### src/rtl/regime_encoder.sv
// Sequential posit regime encoder: run of identical bits, terminator, then MSB-aligned tail.
// Build option: define SEED_SATURATE_EN to expose the sat (seed clamped) output.
module regime_encoder #(
  parameter int BITS = 32
) (
  input  logic                   clk,
  input  logic                   reset,
  input  logic                   in_valid,
  output logic                   in_ready,
  input  logic signed [BITS-1:0] seed,
  input  logic        [BITS-1:0] tail,
  input  logic                   sign,
  output logic                   out_valid,
  input  logic                   out_ready,
  output logic        [BITS-1:0] posit
`ifdef SEED_SATURATE_EN
  ,
  output logic                   sat
`endif
);

  localparam int CW = $clog2(BITS) + 1;
  localparam logic signed [BITS-1:0] K_MAX = BITS'(BITS - 2);
  localparam logic signed [BITS-1:0] K_MIN = BITS'(2 - BITS);

  typedef enum logic [2:0] {
    IDLE,
    RUN,
    TERM,
    FILL,
    DONE
  } state_t;

  state_t state, state_nxt;

  logic        [CW-1:0]   cnt;
  logic signed [CW-1:0]   pos;
  logic        [CW-2:0]   pos_idx;
  logic        [BITS-2:0] work;
  logic        [BITS-1:0] tail_q;
  logic                   sign_q;
  logic                   run_bit;

  logic        [CW-1:0]   r_init;
  logic                   run_bit_init;
  logic                   clamp;
  logic        [CW-1:0]   shamt;
  logic        [BITS-1:0] tail_sh;
  logic        [BITS-2:0] fill_bits;

  // Clamped seeds keep their sign, so the run bit still follows seed's MSB.
  always_comb begin
    clamp        = 1'b0;
    run_bit_init = ~seed[BITS-1];
    r_init       = '0;
    if (seed > K_MAX) begin
      clamp  = 1'b1;
      r_init = CW'(BITS - 1);
    end else if (seed < K_MIN) begin
      clamp  = 1'b1;
      r_init = CW'(BITS - 2);
    end else if (seed[BITS-1]) begin
      r_init = CW'(-seed);
    end else begin
      r_init = CW'(seed + 1'b1);
    end
  end

  assign pos_idx = pos[CW-2:0];

  // Tail MSB lands at bit pos-1; shift amount is BITS-pos, only used when pos>0.
  always_comb begin
    shamt     = CW'(BITS) - $unsigned(pos);
    tail_sh   = tail_q >> shamt;
    fill_bits = '0;
    if (pos > 0) begin
      fill_bits = tail_sh[BITS-2:0];
    end
  end

  always_ff @(posedge clk) begin
    if (reset) begin
      state <= IDLE;
    end else begin
      state <= state_nxt;
    end
  end

  always_comb begin
    state_nxt = state;
    in_ready  = 1'b0;
    out_valid = 1'b0;
    case (state)
      IDLE: begin
        in_ready = 1'b1;
        if (in_valid) begin
          state_nxt = RUN;
        end
      end
      RUN: begin
        if (cnt == CW'(1)) begin
          state_nxt = TERM;
        end
      end
      TERM:    state_nxt = FILL;
      FILL:    state_nxt = DONE;
      DONE: begin
        out_valid = 1'b1;
        if (out_ready) begin
          state_nxt = IDLE;
        end
      end
      default: state_nxt = IDLE;
    endcase
  end

  always_ff @(posedge clk) begin
    if (reset) begin
      cnt     <= '0;
      pos     <= '0;
      work    <= '0;
      tail_q  <= '0;
      sign_q  <= 1'b0;
      run_bit <= 1'b0;
      posit   <= '0;
    end else begin
      case (state)
        IDLE: begin
          if (in_valid) begin
            tail_q  <= tail;
            sign_q  <= sign;
            run_bit <= run_bit_init;
            cnt     <= r_init;
            pos     <= CW'(BITS - 2);
            work    <= '0;
          end
        end
        RUN: begin
          work[pos_idx] <= run_bit;
          pos           <= pos - 1'b1;
          cnt           <= cnt - 1'b1;
        end
        TERM: begin
          if (!pos[CW-1]) begin
            work[pos_idx] <= ~run_bit;
          end
        end
        FILL: begin
          posit <= {sign_q, work | fill_bits};
        end
        default: ;
      endcase
    end
  end

`ifdef SEED_SATURATE_EN
  logic sat_q;

  always_ff @(posedge clk) begin
    if (reset) begin
      sat_q <= 1'b0;
    end else if (state == IDLE && in_valid) begin
      sat_q <= clamp;
    end
  end

  assign sat = sat_q & (state == DONE);
`endif

endmodule

### config.mk
export PLATFORM = ihp-sg13g2
export DESIGN_NAME = regime_encoder
export DESIGN_NICKNAME = d
export VERILOG_FILES = /design/src/rtl/regime_encoder.sv
export SDC_FILE = /design/constraint.sdc
export NUM_CORES = 1
export LEC_CHECK = 0
export BUFFER_PORTS_ARGS = -buffer_cell sg13g2_buf_2
export CAP_MARGIN = 20
export CORE_MARGIN = 20
export CORE_UTILIZATION = 25
export DETAILED_ROUTE_END_ITERATION = 16
export GPL_TIMING_DRIVEN = 0
export PLACE_DENSITY = 0.37
export RECOVER_POWER = 100
export SYNTH_ARGS = -nofsm -noshare
export SYNTH_HDL_FRONTEND = slang
export SYNTH_SLANG_ARGS = --single-unit
### constraint.sdc
create_clock -name clk -period 1.8 [get_ports clk]
set_input_delay 0.54 -clock clk [delete_from_list [all_inputs] [get_ports clk]]
set_output_delay 0.54 -clock clk [all_outputs]
set_load 0.01 [all_outputs]
==> After elaboration in Yosys (flattened, before gate mapping) <==
Cells that the tools add are included.
{ "word_totals": {"word_cells": 60, "input_bits": 69, "output_inout_bits": 34, "register_bits": 112} }
{ "op_classes": {"shifts": 1, "eq_ne": 9, "n_reduce_logical": 8, "n_lt_le_gt_ge": 5, "n_mux": 21, "n_addsub": 5, "bitwise_logic": 3} }
{ "ops": {"columns": ["operator", "count"], "rows": [
  ["$mux 31", 3],
  ["$pmux 31 s3", 1],
  ["$bwmux 31", 2],
  ["$gt 32x6->1 const B", 1],
  ["$lt 32x6->1 const B", 1],
  ["$shr 32x6->31", 1],
  ["$or 31x31->31", 1],
  ["$mux 6", 5],
  ["$pmux 6 s2", 2],
  ["$pmux 3 s5", 1],
  ["$sub 6x1->6 const B", 2],
  ["$mux 3", 3],
  ["$ne 2x2->1 const B", 4],
  ["$add 6x1->6 const B", 1],
  ["$eq 3x2->1 const B", 2],
  ["$eq 6x1->1 const B", 1],
  ["$gt 6x1->1 const B", 1],
  ["$lt 5x6->1 const B", 1],
  ["$neg 6->6", 1],
  ["$reduce_and 3->1", 2],
  ["$sub 6x6->6 const A", 1],
  ["$demux 1 s5", 1],
  ["$ge 5x1->1 const B", 1],
  ["$reduce_and 2->1", 2],
  ["other kinds (8)", 11]
]} }

==> Depth between registers and ports, before layout <==
Gate-level depths: netlist (run 1).
{ "depth": {"ltp_word": 7, "mapped_depth": 10, "ltp_nobuf": 6} }

==> Worst setup path before layout (run 1) <==
OpenSTA, ideal clock, no wires.
{ "synth_path": {"kind": "input-to-reg", "from": "input port in_valid", "to": "register work[26]", "cell_stages": 8, "required_time_ps": 1678, "arrival_time_ps": 1302, "setup_time_ps": 122, "setup_slack_ps": 376, "path_buffers": 2, "path_cell_list": "or2_1 > a22oi_1 > or2_1 > buf_1 > buf_4 > nor4_2 > mux2_1 > nor2_1"} }
{ "synth_via": {"elab_chain_cells": 2} }
{ "synth_rtl": {"columns": ["item", "line_no", "rtl"], "rows": [
  ["from (decl)", "8", "input logic in_valid,"],
  ["$ne 2x2->1 (no source line)", null, null],
  ["$reduce_and 3->1 (no source line)", null, null],
  ["to (signal, indexed assignment)", "139", "work[pos_idx] <= run_bit;"],
  ["to (signal, indexed assignment)", "145", "work[pos_idx] <= ~run_bit;"],
  ["to (decl)", "39", "logic [BITS-2:0] work;"]
]} }
No other way between the ends.
A chain may end at the register's enable or synchronous reset.

==> Worst setup path after layout (run 1) <==
{ "layout_path": {"from": "register pos[0]", "to": "register posit[1]"} }
{ "layout_via": {"elab_chain_cells": 4, "word_cells_on_any_way": 5} }
{ "layout_rtl": {"columns": ["item", "line_no", "rtl"], "rows": [
  ["from (decl)", "37", "logic signed [CW-1:0] pos;"],
  ["from (signal assigned)", "134", "pos <= CW'(BITS - 2);"],
  ["from (signal assigned)", "140", "pos <= pos - 1'b1;"],
  ["$sub 6x6->6", "73", "shamt = CW'(BITS) - $unsigned(pos);"],
  ["$shr 32x6->31", "74", "tail_sh = tail_q >> shamt;"],
  ["$mux 31 *", "76", "if (pos > 0) begin"],
  ["$or 31x31->31 *", "149", "posit <= {sign_q, work | fill_bits};"],
  ["to (signal assigned)", "149", null],
  ["to (decl)", "15", "output logic [BITS-1:0] posit"]
]} }
Mark *: on every way between the ends. The rest lies on a longest branch, timed or not.

==> impl_metrics.ini, run 1 <==
[run_status]
status = finished with violations
violations = fanout limit

[sta]
fin_skew_ns = 0.0115
timing.final.crit_share_pct = 97.3
period_needed_ns = 1.75
setup_viol = 0
hold_violations = 0
fin_setup_tns_ns = 0
finalHoldWorstSlack_ns = 0.296
rsz0062_at_grt = true
worst_pin_slew_ns = 0.400
drv_slew = 0
relSlewSlack_pct = 84.0
fin_ws_ns = 0.0485
drv_fanout = 1
fmax_mhz = 571

[cts]
tritoncts = built
cts.sinks = 112
postCtsHoldBufs = 0
cts.path.max_buffers = 2
cts-root-buf = buf_8
numCtsBuffers = 17
htreeDepth = 4
clk_latency_ns = 0.31
cts.clk_slew.worst_paths_ns = 0.03

[worst_setup_path]
critPathMaxFanout = 8
regToRegSetupSlack_ns = 0.05
crit_type = register to register
startpoint_type = register
end_kind = register
cp_data_arrival_time_ns = 1.94
reg2reg_to = posit[1]$_SDFFE_PP0P_
r2r_cells = 11
r2r_start = pos[0]$_SDFFE_PP0P_
critPathRequiredTime_ns = 1.99

[power]
p_leak_nw = 2470
power_density_nw_per_um2 = 479
peakVddDrop_mv = 15.4
finalPower_mw = 8.50

[routing]
first_pass_iters = 5
drc = 0
vias = 7654
drtAntennaViolNets = 0
wl_per_cell_um = 37.9
viasPerCell = 6.24
drt_iter0_drc = 427
routed_wl_um = 46500

[final_layout]
n_fill_cell = 3877
fin_cells = 1227
fin_area_um2 = 17700
drive_gt1_share_pct = 14.9
syn_to_final_growth_pct = 22.8
nets = 1298
mostFrequentLayoutCell = buf_1
mostFrequentLayoutCells = 137 x buf_1, 136 x nand2_1, 112 x tiehi
final_core_util_pct = 31.5
multi_input_area_um2 = 7690
diodes = 0
regArea_um2 = 5490

[placed_design]
pre_cts_ws_ns = -0.714
dpl_cell_area_um2 = 16600
port_buffers = 98
gp_congestion = 0.522
placed_cells = 1187
hpwlAfterDp_um = 37800

[floorplan]
die_x_um = 280
die_area_um2 = 78600
taps = 0
rows = 62
io_pins = 103
die_h_um = 280
coreArea_um2 = 56200
initial_core_util_pct = 25.7

[synthesis]
ys_ff_latch = 112
netlist_area_um2 = 14500
ys_seq_area_share_pct = 38.0
yosysWarnings = 1
syn_inst = 914
synth_cell_type_count = 40
avgSynthCellArea_um2 = 15.8

[min_path]
whs_endpoint = posit[31]$_SDFFE_PP0P_
hold_path.class = register to register
hold-path-cell-count = 2
hold_start = sign_q$_SDFFE_PP0P_

[job]
cap_violations = 0

[global_route]
grt_use_total_pct = 7.89
antenna_found_initial = 0
grt_first_pass_wirelength_um = 66500
grt_max_degree = 17
overflow = 0
grt_pass1_vias = 8176
-- Yosys cell counts --
cell,count,area (um^2)
nand2_1,136,987
nand3b_1,5,63.5
or3_1,5,63.5
nand2_2,2,21.8
buf_1,42,305
xor2_1,3,43.5
buf_2,22,200
nor2_2,4,43.5
nor4_2,2,43.5
a21o_2,1,14.5
o21ai_1,76,689
and3_1,4,50.8
buf_4,9,131
and4_1,2,29.0
or2_1,6,54.4
nand4_1,11,120
a21oi_1,87,789
nor2b_1,6,54.4
xnor2_1,7,102
inv_2,1,7.26
mux2_1,52,943
a221oi_1,10,145
buf_8,18,425
a21o_1,18,229
nor2b_2,2,25.4
a22oi_1,13,141
inv_4,1,10.9
inv_1,17,92.5
or2_2,1,10.9
mux4_1,34,1300
nor2_1,99,719
nor4_1,19,207
and2_1,17,154
nand3_1,15,136
dfrbpq_1,112,5490
tiehi,1,7.26
nor3_2,2,32.7
nor3_1,33,299
buf_16,3,136
nand2b_1,16,145
-- flip-flops by register name, summed over array words and instances (netlist names) --
signal and cells:
sign_q 1, run_bit 1, state 3, work 31, cnt 6, pos 6
posit 32, tail_q 32
-- worst max path at each step --
stage,startpoint,endpoint,slack [ns],cells after the start
2_1_floorplan,in_valid,work[26]$_SDFFE_PP0P_,0.38,8
3_3_place_gp,reset,posit[7]$_SDFFE_PP0P_,-0.1,4
3_5_place_dp,pos[1]$_SDFFE_PP0P_,posit[7]$_SDFFE_PP0P_,-0.71,12
4_1_cts,pos[3]$_SDFFE_PP0P_,posit[7]$_SDFFE_PP0P_,-0.04,8
5_1_grt,pos[0]$_SDFFE_PP0P_,posit[7]$_SDFFE_PP0P_,-0.007,11
6_report,pos[0]$_SDFFE_PP0P_,posit[1]$_SDFFE_PP0P_,0.05,11
-- where the power goes --
part           switching (mW)  total (mW)  internal [mW]
logic                    1.47        2.74           1.27
clock network           0.793        2.13           1.33
registers              0.0743        3.63           3.56
-- worst max-delay path: stages, from the launching register on --
cell and delay, ns:
dfrbpq_2 0.21, buf_16 0.09, buf_8 0.08, nor3_2 0.11, buf_8 0.10, buf_8 0.08, xnor2_1 0.16, buf_8 0.13
buf_8 0.08, mux4_1 0.15, o21ai_1 0.27, a21o_1 0.18
-- logic make-up after synthesis --
family / share of synthesized area (%)
compound gates: 13.9
mux: 15.5
buf+inv: 9.04
flops: 38.0
other cells: 0.0502
simple gates: 22.6
xor+xnor: 1.00
-- what timing repair did --
action	4_1_cts	5_1_grt
endpoints found under the setup margin	87	41
resized for setup	42	24
endpoints found under the hold margin	0	0
pin swaps	9	18
setup buffers	12	11
-- layout make-up --
class | count | area share (%)
tie | 112 | 4.58
multi-input combinational | 688 | 43.3
sequential | 112 | 30.9
inverter | 19 | 0.624
clock buffer | 17 | 4.22
timing repair buffer | 185 | 9.60
buffer | 94 | 6.71
-- metal layers --
layer	routed length (um)	GRT usage, %	up-vias
Metal4	1850	0.427	8
Metal2	23000	18.4	3618
Metal5	9	0	-
Metal1	-	-	3841
Metal3	21700	13.2	187
No activity file was read; power rests on OpenSTA's default activity.
==> inputs of run 2 (changes only) <==
--- a/config.mk
+++ b/config.mk
@@ -7,11 +7,13 @@
 export LEC_CHECK = 0
 export BUFFER_PORTS_ARGS = -buffer_cell sg13g2_buf_2
 export CAP_MARGIN = 20
+export CORE_ASPECT_RATIO = 0.75
 export CORE_MARGIN = 20
-export CORE_UTILIZATION = 25
+export CORE_UTILIZATION = 51
+export CTS_BUF_LIST = sg13g2_buf_4
 export DETAILED_ROUTE_END_ITERATION = 16
 export GPL_TIMING_DRIVEN = 0
-export PLACE_DENSITY = 0.37
+export PLACE_DENSITY = 0.69
 export RECOVER_POWER = 100
 export SYNTH_ARGS = -nofsm -noshare
 export SYNTH_HDL_FRONTEND = slang
==> run 2 against run 1 <==
Wire length is 21% lower. Global-route usage is 3.2 points higher. Die area shrank 45%. Largest power group unchanged. Power is 17% lower. The run still ends with fanout limit unresolved. Maximum frequency is essentially flat. Setup slack worse by 0.0013 ns. Critical path type unchanged. Cell count fell by 0.41%.
==> impl_metrics.ini, run 2 (same netlist as run 1, synthesis figures left out) <==
[run_status]
status = finished with violations
violations = fanout limit

[routing]
drtAntennaViolNets = 0
viasPerCell = 6.23
first_pass_iters = 5
drc = 0
wl_per_cell_um = 29.9
routed_wl_um = 36600
vias = 7616
drt_iter0_drc = 573

[sta]
timing.final.crit_share_pct = 97.4
period_needed_ns = 1.75
drv_slew = 0
fin_ws_ns = 0.0471
worst_pin_slew_ns = 0.308
fmax_mhz = 570
hold_violations = 0
setup_viol = 0
drv_fanout = 1
relSlewSlack_pct = 87.7
fin_skew_ns = 0.0140

[placed_design]
dpl_cell_area_um2 = 16600
port_buffers = 98
gp_congestion = 0.527
hpwlAfterDp_um = 30100
pre_cts_ws_ns = -0.527

[floorplan]
die_h_um = 186
die_x_um = 234
rows = 37
initial_core_util_pct = 53.3
io_pins = 103
coreArea_um2 = 27100
die_area_um2 = 43500
taps = 0

[final_layout]
mostFrequentLayoutCell = buf_1
multi_input_area_um2 = 7670
mostFrequentLayoutCells = 147 x buf_1, 136 x nand2_1, 112 x tiehi
largest_registers = posit (32), tail_q (32), work (31)
diodes = 0
n_fill_cell = 1506
drive_gt1_share_pct = 13.4
regArea_um2 = 5490
nets = 1293
syn_to_final_growth_pct = 17.8
fin_area_um2 = 17000

[worst_setup_path]
cp_cell_sequence = buf_16 > buf_8 > o21ai_1 > buf_1 > nand2_1 > buf_8 > buf_8 > buf_1 > mux2_1 > o21ai_1 > nand3_1 > o21ai_1
cp_data_arrival_time_ns = 1.91
crit_buf_inv = 6
startpoint_type = register
end_kind = register
crit_slowest_cell = mux2_1
crit_type = register to register
critPathMaxFanout = 8
critPathRequiredTime_ns = 1.95
max_stage_delay_ns = 0.22
crit_family = buffers and inverters

[power]
clkPwrFrac_pct = 12.7
combinationalPowerShare_pct = 36.2
switchingPower_mw = 1.98
power_density_nw_per_um2 = 415
pwr-share-seq_pct = 51.1
switching_share_pct = 28.1
peakVddDrop_mv = 10.9
finalPower_mw = 7.06
p_leak_nw = 700
p_int_mw = 5.08

[job]
cap_violations = 0

[global_route]
grt_first_pass_wirelength_um = 54200
antenna_found_initial = 0
grt_use_total_pct = 11.0
grt_max_degree = 17
overflow = 0
grt_pass1_vias = 7762

[cts]
cts.path.max_buffers = 2
cts.clk_slew.worst_paths_ns = 0.05
htreeDepth = 4
postCtsHoldBufs = 0
cts.sinks = 112
cts-root-buf = buf_4
clk_latency_ns = 0.31
tritoncts = built
numCtsBuffers = 17

[min_path]
hold_path.class = register to register
## run 2: worst reg2reg max path, stage by stage, from the launching register on
cell and delay, ns:
dfrbpq_2 0.21, buf_16 0.08, buf_8 0.08, o21ai_1 0.09, buf_1 0.12, nand2_1 0.09, buf_8 0.11, buf_8 0.08
buf_1 0.16, mux2_1 0.22, o21ai_1 0.11, nand3_1 0.14, o21ai_1 0.09
## run 2: worst paths after layout
| check | from | endpoint | slack (ns) | cells past startpoint |
|---|---|---|---|---|
| worst min register to register | posit[24]$_SDFFE_PP0P_ | posit[24]$_SDFFE_PP0P_ | 0.30 | 2 |
| worst min-delay path | posit[24]$_SDFFE_PP0P_ | posit[24]$_SDFFE_PP0P_ | 0.30 | 2 |
| worst max register to register | pos[1]$_SDFFE_PP0P_ | posit[9]$_SDFFE_PP0P_ | 0.05 | 12 |
| worst max-delay path | pos[1]$_SDFFE_PP0P_ | posit[9]$_SDFFE_PP0P_ | 0.05 | 12 |
## run 2: per-layer routing
| metal | share of wire, % | global-route usage [%] | wire length [um] |
|---|---|---|---|
| Metal4 | 4.4 | 0.246 | 1620 |
| Metal5 | 0.83 | 0.222 | 303 |
| Metal3 | 50 | 19.7 | 18100 |
| Metal2 | 45 | 24.5 | 16500 |
## run 2: stage by stage
stage / hold WS, ns / instances / utilization, % / setup TNS, ns
after floorplan: 0.273 / 1025 / - / 0
after global placement: 0.281 / 1123 / 59.5 / 0
after detailed placement: 0.288 / 1186 / 61.2 / -14.91
after CTS: 0.302 / 1210 / 62.6 / 0
after global routing: 0.328 / 1222 / 62.8 / -0.00313
final: 0.300 / 1222 / 62.8 / 0
## run 2: area by class of cell
type	count	share of cell area, %
Inverter	19	0.650
Buffer	94	6.92
Sequential cell	112	32.3
Multi-Input combinational cell	688	45.1
Tie cell	112	4.78
Timing Repair Buffer	180	8.89
Clock buffer	17	1.45
## run 2: power groups by stage
stage / sequential, mW / clock, mW / combinational (mW)
after floorplan: 3.64 / 0 / 1.74
after global placement: 3.66 / 0 / 2.28
after detailed placement: 3.66 / 0 / 2.40
after CTS: 3.61 / 0.914 / 2.45
after global routing: 3.62 / 0.993 / 2.70
final: 3.61 / 0.894 / 2.56
## run 2: what timing repair did
action                     CTS  global route
setup buffers                7            11
gates resized for setup     21            14
setup endpoints to repair   62            43
pin swaps                    3             8
